## src/rtl/song_stream_controller_if.sv

```systemverilog
// Avalon-style master read port between song_stream_controller and SDRAM.
//   tl_read  : read request, held until tl_rdv
//   tl_addr  : byte address, valid while tl_read
//   tl_rdv   : read data valid, completes the outstanding read
//   tl_data  : read data, valid with tl_rdv
interface song_stream_controller_if #(
  parameter int unsigned DATA_W = 32
);
  logic              tl_read;
  logic [31:0]       tl_addr;
  logic              tl_rdv;
  logic [DATA_W-1:0] tl_data;

  modport master (output tl_read, tl_addr, input  tl_rdv, tl_data);
  modport slave  (input  tl_read, tl_addr, output tl_rdv, tl_data);
endinterface

```

## src/rtl/song_stream_controller.sv

```systemverilog
// Song playback engine: reads the selected song's length word, streams its
// samples from SDRAM into a prefetch FIFO and serves them to the audio side.
// Supports pause, abort, loop mode and saturating underrun accounting.
// Ports:
//   i_clk, i_rst       clock, asynchronous active-high reset
//   i_start, i_stop    begin playback of i_song_sel / abort playback
//   i_pause, i_loop_en level controls: freeze fetch+serve / restart at song end
//   i_song_sel         song index, sampled on accepted start
//   i_sample_req       audio side requests next sample (pulse)
//   o_sample_out       last served sample; o_sample_valid pulses on update
//   o_waiting, o_busy  IDLE / not IDLE
//   o_done             pulse on natural song end
//   o_samples_left     samples still to fetch in the current pass
//   o_underrun_cnt     saturating count of requests seen with an empty FIFO
//   tl                 Avalon master read port
module song_stream_controller #(
  parameter int unsigned NUM_SONGS   = 4,
  parameter int unsigned SEL_W       = 2,
  parameter logic [31:0] SONG_STRIDE = 32'h003E_0000,
  parameter int unsigned DATA_W      = 32,
  parameter int unsigned FIFO_DEPTH  = 8
) (
  input  logic              i_clk,
  input  logic              i_rst,
  input  logic              i_start,
  input  logic              i_stop,
  input  logic              i_pause,
  input  logic              i_loop_en,
  input  logic [SEL_W-1:0]  i_song_sel,
  input  logic              i_sample_req,
  output logic [DATA_W-1:0] o_sample_out,
  output logic              o_sample_valid,
  output logic              o_waiting,
  output logic              o_busy,
  output logic              o_done,
  output logic [31:0]       o_samples_left,
  output logic [15:0]       o_underrun_cnt,
  song_stream_controller_if.master tl
);

  localparam int unsigned AW = (FIFO_DEPTH > 1) ? $clog2(FIFO_DEPTH) : 1;
  localparam int unsigned CW = AW + 1;

  typedef enum logic [2:0] {
    S_IDLE, S_LEN_RD, S_FETCH, S_DRAIN, S_FIN, S_ABORT
  } state_t;

  state_t            r_state, w_state_nxt;
  logic              r_tl_read;
  logic [31:0]       r_tl_addr;
  logic [31:0]       r_base;
  logic [31:0]       r_ptr;
  logic [31:0]       r_samples_left;
  logic [15:0]       r_underrun_cnt;
  logic [DATA_W-1:0] r_sample_out;
  logic              r_sample_valid;
  logic              r_done;
  logic              r_waiting;
  logic              r_busy;
  logic [DATA_W-1:0] r_mem [FIFO_DEPTH];
  logic [AW-1:0]     r_wr_ptr, r_rd_ptr;
  logic [CW-1:0]     r_count;

  logic              w_rd_done;
  logic [31:0]       w_start_base;
  logic              w_issue;
  logic [31:0]       w_issue_addr;
  logic              w_len_latch;
  logic              w_push;
  logic              w_flush;
  logic              w_start_acc;
  logic              w_serve;
  logic              w_pop;
  logic              w_underrun;

  assign w_rd_done    = r_tl_read & tl.tl_rdv;
  // Out-of-range selections fall back to song 0; product wraps mod 2^32.
  assign w_start_base = (32'(i_song_sel) < NUM_SONGS) ? 32'(32'(i_song_sel) * SONG_STRIDE) : 32'h0;

  // State register.
  always_ff @(posedge i_clk or posedge i_rst) begin
    if (i_rst) r_state <= S_IDLE;
    else       r_state <= w_state_nxt;
  end

  // Next state and datapath strobes; stop overrides every other event.
  always_comb begin
    w_state_nxt  = r_state;
    w_issue      = 1'b0;
    w_issue_addr = r_ptr;
    w_len_latch  = 1'b0;
    w_push       = 1'b0;
    w_flush      = 1'b0;
    w_start_acc  = 1'b0;
    w_serve      = i_sample_req & ~i_pause & ~i_stop &
                   ((r_state == S_FETCH) || (r_state == S_DRAIN));
    w_pop        = w_serve & (r_count != '0);
    w_underrun   = w_serve & (r_count == '0);
    if (i_stop && (r_state != S_IDLE) && (r_state != S_ABORT)) begin
      w_state_nxt = S_ABORT;
    end else begin
      case (r_state)
        S_IDLE: begin
          if (i_start) begin
            w_state_nxt  = S_LEN_RD;
            w_start_acc  = 1'b1;
            w_issue      = 1'b1;
            w_issue_addr = w_start_base;
          end
        end
        S_LEN_RD: begin
          if (w_rd_done) begin
            w_len_latch = 1'b1;
            if (tl.tl_data == '0) begin
              if (i_loop_en) begin
                w_issue      = 1'b1;
                w_issue_addr = r_base;
              end else begin
                w_state_nxt = S_FIN;
              end
            end else begin
              w_state_nxt = S_FETCH;
            end
          end
        end
        S_FETCH: begin
          // Room is checked at issue; only one read is ever in flight.
          if (w_rd_done) begin
            w_push = 1'b1;
            if (r_samples_left <= 32'd1) w_state_nxt = S_DRAIN;
          end else if (!r_tl_read && !i_pause && (r_count < CW'(FIFO_DEPTH))) begin
            w_issue      = 1'b1;
            w_issue_addr = r_ptr;
          end
        end
        S_DRAIN: begin
          if (r_count == '0) begin
            if (i_loop_en) begin
              w_state_nxt  = S_LEN_RD;
              w_issue      = 1'b1;
              w_issue_addr = r_base;
            end else begin
              w_state_nxt = S_FIN;
            end
          end
        end
        S_FIN:   w_state_nxt = S_IDLE;
        S_ABORT: begin
          // Let an in-flight read finish (data dropped) before flushing.
          if (!r_tl_read || w_rd_done) begin
            w_flush     = 1'b1;
            w_state_nxt = S_IDLE;
          end
        end
        default: w_state_nxt = S_IDLE;
      endcase
    end
  end

  // Read port, pointers, counters and registered outputs.
  always_ff @(posedge i_clk or posedge i_rst) begin
    if (i_rst) begin
      r_tl_read      <= 1'b0;
      r_tl_addr      <= '0;
      r_base         <= '0;
      r_ptr          <= '0;
      r_samples_left <= '0;
      r_underrun_cnt <= '0;
      r_sample_out   <= '0;
      r_sample_valid <= 1'b0;
      r_done         <= 1'b0;
      r_waiting      <= 1'b1;
      r_busy         <= 1'b0;
      r_wr_ptr       <= '0;
      r_rd_ptr       <= '0;
      r_count        <= '0;
    end else begin
      if (w_issue) begin
        r_tl_read <= 1'b1;
        r_tl_addr <= w_issue_addr;
      end else if (w_rd_done) begin
        r_tl_read <= 1'b0;
      end
      if (w_start_acc) begin
        r_base         <= w_start_base;
        r_underrun_cnt <= '0;
      end else if (w_underrun && (r_underrun_cnt != 16'hFFFF)) begin
        r_underrun_cnt <= r_underrun_cnt + 16'd1;
      end
      if (w_len_latch) begin
        r_ptr          <= r_base + 32'd4;
        r_samples_left <= 32'(tl.tl_data);
      end else if (w_push) begin
        r_ptr <= r_ptr + 32'd4;
        if (r_samples_left != '0) r_samples_left <= r_samples_left - 32'd1;
      end
      if (w_flush) begin
        r_wr_ptr <= '0;
        r_rd_ptr <= '0;
        r_count  <= '0;
      end else begin
        if (w_push) r_wr_ptr <= r_wr_ptr + AW'(1);
        if (w_pop)  r_rd_ptr <= r_rd_ptr + AW'(1);
        case ({w_push, w_pop})
          2'b10:   r_count <= r_count + CW'(1);
          2'b01:   r_count <= r_count - CW'(1);
          default: r_count <= r_count;
        endcase
      end
      if (w_pop) r_sample_out <= r_mem[r_rd_ptr];
      r_sample_valid <= w_pop;
      r_done         <= (r_state == S_FIN) && !i_stop;
      r_waiting      <= (w_state_nxt == S_IDLE);
      r_busy         <= (w_state_nxt != S_IDLE);
    end
  end

  // FIFO storage.
  always_ff @(posedge i_clk) begin
    if (w_push) r_mem[r_wr_ptr] <= tl.tl_data;
  end

  assign tl.tl_read     = r_tl_read;
  assign tl.tl_addr     = r_tl_addr;
  assign o_sample_out   = r_sample_out;
  assign o_sample_valid = r_sample_valid;
  assign o_waiting      = r_waiting;
  assign o_busy         = r_busy;
  assign o_done         = r_done;
  assign o_samples_left = r_samples_left;
  assign o_underrun_cnt = r_underrun_cnt;

endmodule

```

## src/flat_wrapper.sv

```systemverilog
// flat-port wrapper written by rule: the top's interface ports become plain ports
module song_stream_controller_flat 
#(
  parameter int unsigned NUM_SONGS   = 4,
  parameter int unsigned SEL_W       = 2,
  parameter logic [31:0] SONG_STRIDE = 32'h003E_0000,
  parameter int unsigned DATA_W      = 32,
  parameter int unsigned FIFO_DEPTH  = 8
)
  (i_clk, i_rst, i_start, i_stop, i_pause, i_loop_en, i_song_sel, i_sample_req, o_sample_out, o_sample_valid, o_waiting, o_busy, o_done, o_samples_left, o_underrun_cnt, tl_tl_read, tl_tl_addr, tl_tl_rdv, tl_tl_data);
  song_stream_controller_if #(.DATA_W(DATA_W)) tl_i ();
  input  logic i_clk;
  input  logic i_rst;
  input  logic i_start;
  input  logic i_stop;
  input  logic i_pause;
  input  logic i_loop_en;
  input  logic [SEL_W-1:0] i_song_sel;
  input  logic i_sample_req;
  output logic [DATA_W-1:0] o_sample_out;
  output logic o_sample_valid;
  output logic o_waiting;
  output logic o_busy;
  output logic o_done;
  output logic [31:0] o_samples_left;
  output logic [15:0] o_underrun_cnt;
  output wire logic [$bits(tl_i.tl_read)-1:0] tl_tl_read;
  output wire logic [$bits(tl_i.tl_addr)-1:0] tl_tl_addr;
  input wire logic [$bits(tl_i.tl_rdv)-1:0] tl_tl_rdv;
  input wire logic [$bits(tl_i.tl_data)-1:0] tl_tl_data;
  assign tl_tl_read = tl_i.tl_read;
  assign tl_tl_addr = tl_i.tl_addr;
  assign tl_i.tl_rdv = tl_tl_rdv;
  assign tl_i.tl_data = tl_tl_data;
  song_stream_controller #(.NUM_SONGS(NUM_SONGS), .SEL_W(SEL_W), .SONG_STRIDE(SONG_STRIDE), .DATA_W(DATA_W), .FIFO_DEPTH(FIFO_DEPTH)) u_core (.i_clk(i_clk), .i_rst(i_rst), .i_start(i_start), .i_stop(i_stop), .i_pause(i_pause), .i_loop_en(i_loop_en), .i_song_sel(i_song_sel), .i_sample_req(i_sample_req), .o_sample_out(o_sample_out), .o_sample_valid(o_sample_valid), .o_waiting(o_waiting), .o_busy(o_busy), .o_done(o_done), .o_samples_left(o_samples_left), .o_underrun_cnt(o_underrun_cnt), .tl(tl_i));
endmodule
```

## config.mk

```make
export PLATFORM = asap7
export DESIGN_NAME = song_stream_controller_flat
export DESIGN_NICKNAME = d
export VERILOG_FILES = /design/src/rtl/song_stream_controller_if.sv /design/src/rtl/song_stream_controller.sv /design/src/flat_wrapper.sv
export SDC_FILE = /design/constraint.sdc
export NUM_CORES = 1
export LEC_CHECK = 0
export ABC_AREA = 1
export BUFFER_PORTS_ARGS = -buffer_cell BUFx4_ASAP7_75t_R
export CAP_MARGIN = 40
export CORE_MARGIN = 2
export CORE_UTILIZATION = 39
export CORNER = BC
export DETAILED_ROUTE_END_ITERATION = 8
export SYNTH_ARGS = -nofsm -noshare
export SYNTH_HDL_FRONTEND = slang
export SYNTH_SLANG_ARGS = --single-unit
```

## constraint.sdc

```tcl
# times in ps, capacitances in fF
create_clock -name i_clk -period 450 [get_ports i_clk]
set_clock_uncertainty 20 [all_clocks]
set_input_delay 67.5 -clock i_clk [delete_from_list [all_inputs] [get_ports i_clk]]
set_output_delay 67.5 -clock i_clk [all_outputs]
set_load 0.5 [all_outputs]
```

### Word-level counts from Yosys, hierarchy flattened

Memory sizes are Yosys's and may differ from the RTL's. A register that Yosys moved wholly into a read port is not among the register bits.
Cells that the tools add are included.

* memories: 1
* output and inout port bits: 117
* bits in writable memories: 256
* bits of input ports: 42
* register bits: 137
* logic and storage cells: 124

* mux-type cells: 54
* reduce and logical (&&, ||, !) cells: 27
* equal/unequal tests: 9
* magnitude comparators: 2
* multiply operators: 1
* bitwise gates (word level): 8
* $add $sub $neg: 8

Memories
* u_core.r_mem: words 8, width 32, rd ports 1, clocked after Yosys merged registers in 1, write ports 1, RTL line song_stream_controller.sv:60 `logic [DATA_W-1:0] r_mem [FIFO_DEPTH];`

Operators by type and width (number)
* 32-bit two-way mux: 11
* 32-bit one-hot mux with 3 select lines: 1
* 3-bit two-way mux: 14
* 32-bit by 3-bit adder with 32-bit output, second input constant: 1
* 32-bit by 1-bit less-or-equal comparator with 1-bit output, second input constant: 1
* 32-bit logical NOT: 1
* 16-bit two-way mux: 2
* 32-bit nonzero test: 1
* 32-bit by 1-bit subtractor with 32-bit output, second input constant: 1
* 24-bit by 3-bit adder with 25-bit output, second input constant: 1
* 1-bit two-way mux: 22
* 16-bit by 1-bit adder with 16-bit output, second input constant: 1
* 16-bit != test, second input constant: 1
* 3-bit one-hot mux with 5 select lines: 1
* 2-bit nonzero test: 6
* 3-bit nonzero test: 3
* 4-bit one-hot mux with 2 select lines: 1
* 2-bit by 5-bit multiplier with 7-bit output, second input constant: 1
* 3-bit by 1-bit adder with 3-bit output, second input constant: 2
* 1-bit bitwise AND: 6
* 3-bit by 2-bit == test with 1-bit output, second input constant: 2
* 3-bit == test, second input constant: 2
* 1-bit logical AND: 6
* 3-bit logical NOT: 2
* 15 further kinds: 19

### Longest topological paths before layout

Gate-level depths: netlist of run 1.

* depth in word-level cells: 8
* depth in mapped cells: 13

### Least setup slack after synthesis of run 1

Ideal clock, no wire load.

* path kind: register to register
* start point: register u_core.r_state[1]
* end point: register u_core.r_count[2]
* required time: 415.2 ps
* buffers on the path: 1
* period minus slack after synthesis: 305.6 ps
* cell stages (with the launch flop): 13
* path slack: 144.4 ps
* library setup time: 14.8 ps
* data arrival time: 270.8 ps
* cells stage by stage: DFFASRHQNx1 > INVx1 > NAND2x1 > NOR2x1 > NAND2x1 > INVx1 > OAI21x1 > BUFx2 > NAND2x1 > FAx1 > XOR2x2 > XOR2x2 > AO22x1

* word-level cells in the longest chain between the ends: 7
* elaborated cells between the ends (all ways): 19
* classes of those cells: 6 x eq/ne; 6 x mux; 2 x bitwise; 5 x reduce/logical

Ends and longest elaborated chain
* start, declared: RTL line song_stream_controller.sv:48 `state_t r_state, w_state_nxt;`
* start signal, assigned: RTL line song_stream_controller.sv:83 `else r_state <= w_state_nxt;`
* 3-bit by 2-bit == test with 1-bit output, or another cell as far along: RTL line song_stream_controller.sv:96, song_stream_controller.sv:102
* 1-bit logical OR or 1-bit logical AND (tied branches): RTL line song_stream_controller.sv:96, song_stream_controller.sv:99
* 1-bit bitwise AND or 1-bit logical AND (tied branches): RTL line song_stream_controller.sv:95, song_stream_controller.sv:99
* 1-bit bitwise AND or 1-bit two-way mux (tied branches): RTL line song_stream_controller.sv:97, song_stream_controller.sv:99
* 2-bit by 1-bit == test with 1-bit output or 2-bit == test (tied branches): RTL line song_stream_controller.sv:204 `case ({w_push, w_pop})`
* 4-bit one-hot mux with 2 select lines: RTL line song_stream_controller.sv:204
* 4-bit two-way mux: RTL line song_stream_controller.sv:197 `if (w_flush) begin`
* end signal, assigned: RTL line song_stream_controller.sv:205 `2'b10: r_count <= r_count + CW'(1);`
* end signal, assigned: RTL line song_stream_controller.sv:206 `2'b01: r_count <= r_count - CW'(1);`
* end signal, assigned: RTL line song_stream_controller.sv:207 `default: r_count <= r_count;`
* end, declared: RTL line song_stream_controller.sv:62 `logic [CW-1:0] r_count;`

Parallel ways exist; a longest one is shown, timed or not.
A chain may end at the register's enable or synchronous reset.

### Worst setup path after layout of run 1

* start point: register u_core.r_state[1]
* end point: register u_core.r_samples_left[24], in the netlist u_core.o_samples_left[24]

* word-level cells in the longest chain between the ends: 6
* elaborated cells between the ends (all ways): 14
* classes of those cells: 3 x eq/ne; 5 x mux; 6 x reduce/logical

Ends and longest elaborated chain
* 3-bit nonzero test: RTL line song_stream_controller.sv:99 `if (i_stop && (r_state != S_IDLE) && (r_state != S_ABORT)) begin`
* 1-bit logical AND (2 in series): RTL line song_stream_controller.sv:99
* 1-bit two-way mux: RTL line song_stream_controller.sv:99
* 2-bit nonzero test (no source line)
* 2-bit AND reduction (no source line)
* end signal, assigned: RTL line song_stream_controller.sv:192 `r_samples_left <= 32'(tl.tl_data);`
* end signal, assigned: RTL line song_stream_controller.sv:195 `if (r_samples_left != '0) r_samples_left <= r_samples_left - 32'd1;`
* end, declared: RTL line song_stream_controller.sv:53 `logic [31:0] r_samples_left;`

Parallel ways exist; a longest one is shown, timed or not.

==> reports/qor.txt, run 1 <==
Outcome = finished clean
Setup TNS = 0 ps
Leakage = 223 nW
Number of distinct library cells after synthesis = 41
Number of global-route vias before repair = 19.8k
Pin count of the biggest net entering global routing = 86
HPWL Detailed = 5.23 mm
Final Setup Violations = 0
Synthesized instance count = 2385
Global-route wire length before repair = 11.4 mm
Cell at the root of the clock tree = BUFx8_ASAP7_75t_R
Post-synth top flop = DFFHQNx1_ASAP7_75t_R
H-tree depth = 1
Number of input and output port buffers inserted = 156
Actual transition at the worst max-transition pin = 163 ps
Post-cts repair resize count = 0
Part of the total power dissipated in the clock network = 29.6%
Initial cell density of the core = 39.4%
Logic depth of the worst register-to-register path = 13
Ordered list of cells on the worst path = INVx1 > NAND2x1 > NOR2x1 > NAND2x1 > INVx1 > OAI21x1 > BUFx3 > NAND2x2 > OAI21x1 > BUFx3 > AOI21x1 > OAI21x1 > OAI21x1
Crit path max-delay family = compound AO/OA/AOI/OAI gates
Critical path depth in cells = 13
First-pass iteration count of the detailed router = 4
Cell type with the largest total area after synthesis = DFFHQNx1_ASAP7_75t_R
Areal power density over the cells = 11300 nW/µm²
Ratio of routed vias to standard cells = 7.40
Cts bufs inserted = 24
Horizontal extent of the die = 32.3 µm
Max-Slew Margin vs Limit = 48.9%
Boundary Pins = 159
Biggest fanout along the worst timing path = 27
R2r endpoint = u_core.o_samples_left[24]$_DFFE_PP0P_
Global-route total usage across every layer = 8.51%
Critical Path AT = 396 ps
Average wire per standard cell = 2.60 µm
Part of the power in registers = 41.9%
Total wire length = 7.58 mm
Power Internal = 0.00264 W
DRC violations left = 0
Iteration-0 DRC Markers = 433
Total of max-cap violations = 0
Slowest stage cell on the critical path = DFFASRHQNx1_ASAP7_75t_R
Post-synth design cell area = 312 µm²
Final hold violation count = 0
Number of nets with antenna violations after detailed routing = 0
Via count = 21.6k
Share of the core filled with cells = 44.1%
Unrepaired setup endpoints after global routing = false
Fill cell total of the finished layout = 3960
Final count of pins violating max slew = 0
Global placement routability congestion = 0.576
Worst path bufs/invs = 4
Clk Latency, worst-skew pair = 75 ps
Number of storage elements in the synthesis netlist = 419
Ys async rst share = 38.9%
Most prevalent standard cell on the critical path = OAI21x1_ASAP7_75t_R
Combinational share of power = 28.5%
Synth cell count leaders = 478 x AO21x1_ASAP7_75t_R, 256 x DFFHQNx1_ASAP7_75t_R, 236 x NAND2x1_ASAP7_75t_R, 226 x NOR2x1_ASAP7_75t_R, 210 x INVx1_ASAP7_75t_R
Setup crit end = u_core.o_samples_left[24]$_DFFE_PP0P_
Fraction of final layout cells with drive strength greater than 1 = 22.1%
Class of the tightest hold or removal check = in -> async
Final critical delay including setup and external delays = 359 ps
Die Y-Extent = 32.3 µm
Sw Pwr = 0.00130 W
Antenna cells = 0
Core outline area = 792 µm²
Worst Setup End Kind = register
Grt ovf = 0
Start-to-end type of the worst setup path = reg -> reg
Origin of the critical flop-to-flop path = u_core.r_state[1]$_DFF_PP0_
Maximum clock insertion buffer count = 3
CTS tree = done
Clock transition at the registers of the reported paths = 16 ps
Area share of the largest cell type after synthesis = 23.9%
Setup slack on the worst flop-to-flop path = 91 ps
Launching element type of the critical path = register
Net Sw Frac = 32.9%
Critical Path Source = u_core.r_state[1]$_DFF_PP0_
Worst EP required = 487 ps
Number of sinks handled by clock tree synthesis = 419
Most repeated cell in the gate-level netlist after synthesis = AO21x1_ASAP7_75t_R
Area growth from synthesis to final layout = 11.8%
Area contributors post-synth = DFFHQNx1_ASAP7_75t_R 24%, DFFASRHQNx1_ASAP7_75t_R 20%, AO21x1_ASAP7_75t_R 13%, NAND2x1_ASAP7_75t_R 6.6%, NOR2x1_ASAP7_75t_R 6.3%
Avg Synthesized Cell Area = 0.131 µm²
Maximum frequency from static timing analysis = 2.79 GHz
Site row count = 104
Number of buffers inserted to repair setup after CTS = 0
Number of nets in the layout = 2682
Warnings from Yosys = 1
Peak ir drop on the vdd network = 4.61 mV
Worst path max stage delay = 56 ps
Die area = 1040 µm²
Sequential element share of the synthesized area = 43.7%
Share of the clock period used by the worst path = 79.7%
[layout by cell type (no fill, tap or decap), types with 12 or more instances in the layout]
master,Yosys,final
AND2x2_ASAP7_75t_R,73,73
AND3x1_ASAP7_75t_R,80,78
AO21x1_ASAP7_75t_R,478,478
AOI21x1_ASAP7_75t_R,47,47
BUFx16f_ASAP7_75t_R,0,24
BUFx2_ASAP7_75t_R,158,36
BUFx3_ASAP7_75t_R,20,39
BUFx4_ASAP7_75t_R,0,156
BUFx6f_ASAP7_75t_R,1,12
DFFASRHQNx1_ASAP7_75t_R,163,163
DFFHQNx1_ASAP7_75t_R,256,256
INVx1_ASAP7_75t_R,210,208
NAND2x1_ASAP7_75t_R,236,231
NAND3x1_ASAP7_75t_R,16,16
NOR2x1_ASAP7_75t_R,226,226
OA21x2_ASAP7_75t_R,167,167
OAI21x1_ASAP7_75t_R,114,114
OAI22x1_ASAP7_75t_R,42,42
OR4x1_ASAP7_75t_R,12,12
TIEHIx1_ASAP7_75t_R,1,163
XOR2x2_ASAP7_75t_R,26,26
[cell families (layout without fill, tap and decap cells)]
| group | count (synthesis) | in the layout | share of synthesized area (%) |
|---|---|---|---|
| other | 2 | 165 | 0.0280 |
| AND/OR/NAND/NOR | 682 | 682 | 20.1 |
| XOR/XNOR | 27 | 27 | 1.39 |
| adder cells (fa/ha/maj) | 1 | 1 | 0.0654 |
| AO/OA/AOI/OAI | 860 | 860 | 27.4 |
| flip-flops | 419 | 419 | 43.7 |
| buffers and inverters | 394 | 503 | 7.36 |
[state kept, by name, indices dropped and copies added (netlist names)]
name and flops:
u_core.r_mem 256, u_core.o_sample_out 32, u_core.o_samples_left 32, u_core.r_ptr 30
u_core.tl.tl_addr 30, u_core.o_underrun_cnt 16, u_core.r_base 5, u_core.r_count 4
u_core.r_rd_ptr 3, u_core.r_state 3, u_core.r_wr_ptr 3, u_core.o_busy 1
u_core.o_done 1, u_core.o_sample_valid 1, u_core.o_waiting 1, u_core.tl.tl_read 1
[per-stage QoR]
stage | total power (W) | instances | hold WS [ps] | worst slack (ps) | instance area, µm²
floorplan | 0.00253 | 2548 | 16.9 | 144 | 319
global placement | 0.00280 | 2835 | 18.2 | 89.6 | 334
detailed placement | 0.00281 | 2839 | 18.2 | 87.2 | 336
CTS | 0.00396 | 2918 | 0.229 | 95.4 | 349
global route | 0.00405 | 2918 | 0.439 | 77.4 | 349
finish | 0.00394 | 2918 | 1.76 | 91.1 | 349
[power by group through the flow]
stage / logic (W) / clock network [W] / registers, W
after floorplan: 0.000883 / 0 / 0.00165
after CTS: 0.00113 / 0.00117 / 0.00165
after detailed placement: 0.00112 / 0 / 0.00169
after global routing: 0.00118 / 0.00121 / 0.00166
final: 0.00112 / 0.00117 / 0.00165
after global placement: 0.00111 / 0 / 0.00169
[layout make-up]
cell class                      count  area, µm²  area share [%]
Clock inverter                     10       1.08           0.309
Timing Repair Buffer              245       24.5            7.03
Clock buffer                       34       9.75            2.80
Sequential cell                   419        136            39.1
Inverter                          214       9.48            2.72
Multi-Input combinational cell   1570        153            43.8
Tap cell                          261       7.61            2.18
Tie cell                          165       7.22            2.07
[routing by layer]
layer | up-vias | wire [µm] | GRT usage (%)
M6 | 0 | 0 | 0
M5 | 0 | 166 | 1.28
M7 | - | 0 | 0
M2 | 12200 | 3050 | 20.3
M1 | 8191 | - | -
M4 | 151 | 621 | 1.69
M3 | 1035 | 3740 | 17.9
[worst register-to-register path, delay by kind of cell (launching register included)]
| kind | cells | stage delay (ps) |
|---|---|---|
| flip-flops | 1 | 56 |
| AO/OA/AOI/OAI | 5 | 101 |
| buffers and inverters | 4 | 88 |
| AND/OR/NAND/NOR | 4 | 76 |
[worst min-delay path by stage]
stage	slack, ps	from	cells after the start	to
final	2	i_rst	3	u_core.o_busy$_DFF_PP0_
after global routing	0.4	tl_tl_data[2]	2	u_core.r_mem[4][2]$_DFFE_PP_
after CTS	0.2	i_song_sel[1]	4	u_core.r_base[22]$_DFFE_PP0P_
after detailed placement	18	u_core.r_base[22]$_DFFE_PP0P_	1	u_core.r_base[22]$_DFFE_PP0P_
after global placement	18	u_core.o_underrun_cnt[8]$_DFFE_PP0P_	1	u_core.o_underrun_cnt[8]$_DFFE_PP0P_
after floorplan	17	u_core.o_underrun_cnt[8]$_DFFE_PP0P_	1	u_core.o_underrun_cnt[8]$_DFFE_PP0P_
[timing repair]
action | in CTS | in global routing
endpoints found under the setup margin | 0 | 0
endpoints found under the hold margin | 182 | 0
hold buffers | 35 | 0
No activity file was read; power rests on OpenSTA's default activity.
==> run 2, diff against run 1 <==
- ABC_AREA: 1 -> 0
- clock period: 450 -> 290 ps (I/O delays scaled with it)
==> run 2 against run 1 <==
  * First-iteration DRC count grew 13%
  * Design area grew 0.51%
  * Sequential share of layout area shrank 0.20 points
  * Combinational power grew 71%
  * Via count grew 3.2%
  * Die area shrank 1.7%
  * Count of clock-buffer cells in the layout shrank 1
  * Final cell count grew 1.1%
  * Non-clock buffer count grew 121
  * Register-to-register slack lost 84 ps
  * Worst hold slack gained 2.6 ps
  * Critical path depth shrank 5
  * Critical path type unchanged
  * Highest routed layer unchanged
==> reports/qor.txt, run 2 <==
Area growth from synthesis to final layout = 14.7%
Post-synth top flop = DFFHQNx1_ASAP7_75t_R
Final critical delay including setup and external delays = 282 ps
Site row count = 103
HPWL Detailed = 5.29 mm
Largest register by flop count = u_core.r_mem
Number of flip-flops in the largest register = 256
First-pass iteration count of the detailed router = 4
Core outline area = 776 µm²
Multi-input gate area = 142 µm²
Fraction of the mapped netlist area in adder cells = 0.0667%
Number of nets with antenna violations after detailed routing = 0
Number of sinks handled by clock tree synthesis = 419
Boundary Pins = 159
Area share of the largest cell type after synthesis = 24.4%
Number of global-route vias before repair = 19.3k
Global-route total usage across every layer = 8.59%
Max-Slew Margin vs Limit = 52.3%
H-tree depth = 1
Global placement routability congestion = 0.566
Number of distinct library cells after synthesis = 44
Xor/xnor cell area share of the yosys netlist = 1.36%
Origin of the critical flop-to-flop path = u_core.r_state[2]$_DFF_PP0_
Number of storage elements in the synthesis netlist = 419
Grt ovf = 0
Commonest cells after routing, fill and taps aside = 279 x INVx1_ASAP7_75t_R, 256 x DFFHQNx1_ASAP7_75t_R, 253 x NAND2x1_ASAP7_75t_R
Clock transition at the registers of the reported paths = 16 ps
Fill cell total of the finished layout = 3814
Iteration-0 DRC Markers = 490
Share of the clock period used by the worst path = 97.4%
Simple-gate share of the synthesized area = 19.9%
Initial cell density of the core = 39.4%
Outcome = finished clean
Most repeated cell in the gate-level netlist after synthesis = INVx1_ASAP7_75t_R
Areal power density over the cells = 18300 nW/µm²
Setup TNS = 0 ps
Actual transition at the worst max-transition pin = 153 ps
Leakage = 229 nW
Share of the core filled with cells = 45.2%
Worst Setup End Kind = register
Most common library cell in the layout ignoring fill and taps = INVx1_ASAP7_75t_R
Post-synth design cell area = 306 µm²
Warnings from Yosys = 1
Via count = 22.3k
CTS tree = done
Fraction of final layout cells with drive strength greater than 1 = 34.2%
Clk Latency, worst-skew pair = 74 ps
Global-route wire length before repair = 11.4 mm
Synthesized instance count = 2310
Launching element type of the critical path = register
Unrepaired setup endpoints after global routing = false
Cell at the root of the clock tree = BUFx8_ASAP7_75t_R
Total of max-cap violations = 0
Die Y-Extent = 32.0 µm
Number of nets in the layout = 2717
Sequential element share of the synthesized area = 44.6%
Worst hold slack across all endpoints = 4.38 ps
Ratio of routed vias to standard cells = 7.56
Final count of pins violating max slew = 0
Compound-cell area share of the yosys netlist = 25.0%
Pin count of the biggest net entering global routing = 64
Area used by sequential logic in the layout = 136 µm²
Biggest fanout along the worst timing path = 23
Number of input and output port buffers inserted = 156
Cell type with the largest total area after synthesis = DFFHQNx1_ASAP7_75t_R
Synth cell count leaders = 281 x INVx1_ASAP7_75t_R, 256 x DFFHQNx1_ASAP7_75t_R, 254 x NAND2x1_ASAP7_75t_R, 231 x AO21x1_ASAP7_75t_R, 208 x OA21x2_ASAP7_75t_R
DRC violations left = 0
Largest family of logic cells by synthesized area = compound AO/OA/AOI/OAI gates
Cts bufs inserted = 24
Start-to-end type of the worst setup path = reg -> reg
Critical Path Source = u_core.r_state[2]$_DFF_PP0_
Total wire length = 7.62 mm
Cell area after placement = 334 µm²
Maximum clock insertion buffer count = 3
Peak ir drop on the vdd network = 8.39 mV
Final Setup Violations = 0
Maximum frequency from static timing analysis = 3.54 GHz
Ys async rst share = 38.9%
Area contributors post-synth = DFFHQNx1_ASAP7_75t_R 24%, DFFASRHQNx1_ASAP7_75t_R 20%, NAND2x1_ASAP7_75t_R 7.3%, OA21x2_ASAP7_75t_R 6.9%, AO21x1_ASAP7_75t_R 6.6%
Antenna cells = 0
Avg Synthesized Cell Area = 0.132 µm²
Final non-filler cell area = 351 µm²
Worst EP required = 327 ps
Horizontal extent of the die = 32.0 µm
Die area = 1020 µm²
Worst min-delay path startpoint = i_start
Critical Path AT = 319 ps
Class of the tightest hold or removal check = in -> reg
Average wire per standard cell = 2.58 µm
Final hold violation count = 0
Number of buffers inserted to repair setup after CTS = 0
[run 2: changes by cell type in the layout (fill, tap and decap cells not counted), moves of 41 or more]
cell,change
OR3x1_ASAP7_75t_R,+69
BUFx3_ASAP7_75t_R,+53
OAI21x1_ASAP7_75t_R,-63
BUFx2_ASAP7_75t_R,+55
OA211x2_ASAP7_75t_R,+132
OA21x2_ASAP7_75t_R,+41
AO21x1_ASAP7_75t_R,-247
INVx1_ASAP7_75t_R,+71
NOR2x1_ASAP7_75t_R,-143
[run 2: logic make-up after synthesis]
| group | after synthesis |
|---|---|
| xor gates and xnor gates | 26 |
| DFF | 419 |
| buffers and inverters | 474 |
| other | 2 |
| adders and majority gates | 1 |
| and+or+nand+nor | 671 |
| AOI/OAI and AO/OA | 717 |
[run 2: power by group]
| group | total (W) | internal (W) | switching, W |
|---|---|---|---|
| clock network | 0.00173 | 0.000907 | 0.000823 |
| logic | 0.00192 | 0.00105 | 0.000874 |
| registers | 0.00276 | 0.00248 | 0.000282 |
| total | 0.00641 | 0.00443 | 0.00198 |
[run 2: critical path, cell delays in order (launching register included)]
cell and delay, ps:
DFFASRHQNx1_ASAP7_75t_R 53, BUFx3_ASAP7_75t_R 22, XNOR2x2_ASAP7_75t_R 26, AO21x1_ASAP7_75t_R 22, AND3x1_ASAP7_75t_R 20, AO22x1_ASAP7_75t_R 23
BUFx3_ASAP7_75t_R 22, BUFx6f_ASAP7_75t_R 24, OAI22x1_ASAP7_75t_R 17
[run 2: cell type report]
type | instances | area share (%)
clock buffers | 33 | 2.58
clock inverters | 11 | 0.303
inverters | 283 | 3.55
multi-input cells | 1415 | 40.5
flip-flops and latches | 419 | 38.9
well taps | 258 | 2.15
tie cells | 165 | 2.06
repair buffers | 366 | 10.0
[run 2: final timing paths]
path / slack, ps / cells after the start / end
max in group asynchronous: 159 / 7 / u_core.r_state[2]$_DFF_PP0_
min in group asynchronous: 10 / 6 / u_core.o_sample_out[2]$_DFFE_PP0P_
hold / removal: 4 / 5 / u_core.o_underrun_cnt[15]$_DFFE_PP0P_
setup reg to reg: 8 / 8 / u_core.tl.tl_addr[15]$_DFFE_PP0P_
hold reg to reg: 16 / 1 / u_core.r_mem[3][30]$_DFFE_PP_
setup / recovery: 8 / 8 / u_core.tl.tl_addr[15]$_DFFE_PP0P_
[run 2: repair_timing]
action / 4_1_cts / 5_1_grt
hold buffers: 84 / 2
endpoints found under the hold margin: 333 / 5
resized for setup: 0 / 4
setup endpoints to repair: 0 / 3
[run 2: stage by stage]
| stage | cells | setup slack, ps | total power, W |
|---|---|---|---|
| 6_report | 2950 | 7.55 | 0.00641 |
| 5_1_grt | 2950 | 3.20 | 0.00659 |
| 4_1_cts | 2947 | 2.93 | 0.00643 |
| 3_5_place_dp | 2819 | 7.47 | 0.00471 |
| 3_3_place_gp | 2819 | 10.9 | 0.00470 |
| 2_1_floorplan | 2473 | 12.1 | 0.00410 |
[run 2: per-layer routing]
metal,track usage [%],up-vias,wire [µm]
M1,-,8290,-
M2,21.7,12500,3070
M3,17.1,1350,3640
M4,1.77,138,758
M5,1.14,0,152
M6,0,0,0
M7,0,-,0
==> run 3, diff against run 2 <==
- ABC_AREA: 0 -> 1
==> run 3 against run 2 <==
  * Worst hold slack worse by 1.1 ps
  * Clock power increased by 8%
  * Global-route usage shrank 0.063 points
  * Design area grew 2.9%
  * Sequential power decreased by 8.0%
  * Sequential share of layout area shrank 1.1 points
  * Total power decreased by 1.7%
  * Die area grew 1.7%
  * Register-to-register slack got worse by 3 ps
==> reports/qor.txt, run 3 (synthesis results as in run 1) <==
Share of the clock period used by the worst path = 98.4%
Unrepaired setup endpoints after global routing = true
Power Internal = 0.00427 W
Ordered list of cells on the worst path = INVx3 > NAND2x2 > INVx2 > NAND2x1 > INVx1 > OAI21x1 > BUFx6f > NOR2x1 > AND3x2 > BUFx6f > NOR2x1 > AO21x1
Final hold violation count = 0
HPWL Detailed = 5.38 mm
Average wire per standard cell = 2.50 µm
Fraction of final layout cells with drive strength greater than 1 = 25.9%
Launching element type of the critical path = register
Area growth from synthesis to final layout = 15.7%
Boundary Pins = 159
Number of nets in the layout = 2811
Die Y-Extent = 32.3 µm
Maximum frequency from static timing analysis = 3.51 GHz
Actual transition at the worst max-transition pin = 134 ps
Peak ir drop on the vdd network = 6.92 mV
Via count = 22.3k
Number of input and output port buffers inserted = 156
Setup slack on the worst flop-to-flop path = 5 ps
Total of max-cap violations = 0
Global-route total usage across every layer = 8.53%
Antenna cells = 0
DRC violations left = 0
Fill cell total of the finished layout = 3979
Number of nets with antenna violations after detailed routing = 0
Setup crit end = u_core.r_mem[2][15]$_DFFE_PP_
Total wire length = 7.62 mm
Maximum clock insertion buffer count = 3
Part of the power in registers = 40.3%
Outcome = finished clean
Horizontal extent of the die = 32.3 µm
Number of flip-flops in the largest register = 256
Areal power density over the cells = 17500 nW/µm²
Start-to-end type of the worst setup path = reg -> reg
Grt ovf = 0
Worst EP required = 336 ps
Ratio of routed vias to standard cells = 7.32
Class of the tightest hold or removal check = in -> reg
Crit path max-delay family = simple AND/OR/NAND/NOR gates
Commonest cells after routing, fill and taps aside = 478 x AO21x1_ASAP7_75t_R, 256 x DFFHQNx1_ASAP7_75t_R, 229 x NAND2x1_ASAP7_75t_R
Critical Path Source = u_core.tl.tl_read$_DFFE_PP0P_
Biggest fanout along the worst timing path = 16
Max-Slew Margin vs Limit = 58.0%
Worst hold stages = 4
Clock transition at the registers of the reported paths = 15 ps
Net Sw Frac = 32.2%
Global placement routability congestion = 0.570
Setup TNS = 0 ps
First-pass iteration count of the detailed router = 4
Clk Latency, worst-skew pair = 75 ps
Worst path bufs/invs = 5
H-tree depth = 1
Instance count after placement with tap cells included = 2917
CTS tree = done
Sw Pwr = 0.00203 W
Critical Path AT = 331 ps
Origin of the critical flop-to-flop path = u_core.tl.tl_read$_DFFE_PP0P_
Core outline area = 792 µm²
Total power consumption of the routed design = 0.00630 W
Part of the total power dissipated in the clock network = 29.5%
Worst path max stage delay = 49 ps
Number of global-route vias before repair = 20.3k
Final Setup Violations = 0
Pin count of the biggest net entering global routing = 73
Combinational share of power = 30.2%
Final cell count without fillers = 3047
Cts bufs inserted = 24
Logic depth of the worst register-to-register path = 12
Number of sinks handled by clock tree synthesis = 419
Cell at the root of the clock tree = BUFx8_ASAP7_75t_R
Slowest stage cell on the critical path = DFFASRHQNx1_ASAP7_75t_R
Critical path depth in cells = 12
Most common library cell in the layout ignoring fill and taps = AO21x1_ASAP7_75t_R
Largest register by flop count = u_core.r_mem
R2r endpoint = u_core.r_mem[2][15]$_DFFE_PP_
Final critical delay including setup and external delays = 285 ps
Worst Setup End Kind = register
Site row count = 104
Initial cell density of the core = 39.4%
Final count of pins violating max slew = 0
Leakage = 236 nW
Global-route wire length before repair = 11.5 mm
Iteration-0 DRC Markers = 408
Die area = 1040 µm²
## run 3: worst register-to-register path, stage delays in order, from the launching register on
cell	delay (ps)
DFFASRHQNx1_ASAP7_75t_R	49
INVx3_ASAP7_75t_R	13
NAND2x2_ASAP7_75t_R	11
INVx2_ASAP7_75t_R	9
NAND2x1_ASAP7_75t_R	8
INVx1_ASAP7_75t_R	9
OAI21x1_ASAP7_75t_R	18
BUFx6f_ASAP7_75t_R	22
NOR2x1_ASAP7_75t_R	21
AND3x2_ASAP7_75t_R	40
BUFx6f_ASAP7_75t_R	27
NOR2x1_ASAP7_75t_R	14
AO21x1_ASAP7_75t_R	16
## run 3: through the flow
stage / hold slack, ps / utilization, % / instance area, µm² / worst slack [ps]
after floorplan: 16.9 / - / 319 / 1.27
after global placement: 17.9 / 43.4 / 343 / 5.82
after detailed placement: 18.7 / 43.4 / 343 / 3.56
after CTS: 0.0124 / 45.5 / 360 / 1.71
after global routing: 1.10 / 45.6 / 361 / -2.74
final: 3.27 / 45.6 / 361 / 4.76
## run 3: how the worst min path moves through the flow
stage / start / end / slack (ps)
2_1_floorplan: u_core.o_underrun_cnt[8]$_DFFE_PP0P_ / u_core.o_underrun_cnt[8]$_DFFE_PP0P_ / 17
3_3_place_gp: u_core.o_underrun_cnt[8]$_DFFE_PP0P_ / u_core.o_underrun_cnt[8]$_DFFE_PP0P_ / 18
3_5_place_dp: u_core.r_base[22]$_DFFE_PP0P_ / u_core.r_base[22]$_DFFE_PP0P_ / 19
4_1_cts: tl_tl_data[14] / u_core.o_samples_left[14]$_DFFE_PP0P_ / 0.01
5_1_grt: tl_tl_data[16] / u_core.o_samples_left[16]$_DFFE_PP0P_ / 1
6_report: tl_tl_data[11] / u_core.r_mem[1][11]$_DFFE_PP_ / 3
## run 3: layer usage
metal / global-route usage (%) / vias up / routed length (µm)
M1: - / 8449 / -
M5: 1.21 / 0 / 161
M6: 0 / 0 / 0
M3: 18.1 / 1073 / 3810
M4: 1.68 / 140 / 635
M2: 20.3 / 12600 / 3010
M7: 0 / - / 0
## run 3: cell type report
class / instances / area [µm²] / share of cell area [%]
Clock buffer: 37 / 10.5 / 2.91
Tap cell: 261 / 7.61 / 2.11
Timing Repair Buffer: 374 / 36.2 / 10.0
Sequential cell: 419 / 136 / 37.8
Multi-Input combinational cell: 1570 / 153 / 42.4
Tie cell: 165 / 7.22 / 2.00
Clock inverter: 7 / 0.569 / 0.158
Inverter: 214 / 9.52 / 2.64
## run 3: repair_timing
action | 4_1_cts | 5_1_grt
hold buffers | 78 | 1
endpoints found under the setup margin | 0 | 71
endpoints found under the hold margin | 331 | 1
setup buffers | 0 | 7
gates resized for setup | 0 | 3
## run 3: power by group through the flow
stage                     Combinational (W)  Sequential [W]  Clock [W]
after detailed placement            0.00187         0.00260          0
final                               0.00190         0.00254    0.00186
after CTS                           0.00190         0.00254    0.00187
after global routing                0.00200         0.00255    0.00193
after global placement              0.00185         0.00260          0
after floorplan                     0.00137         0.00256          0
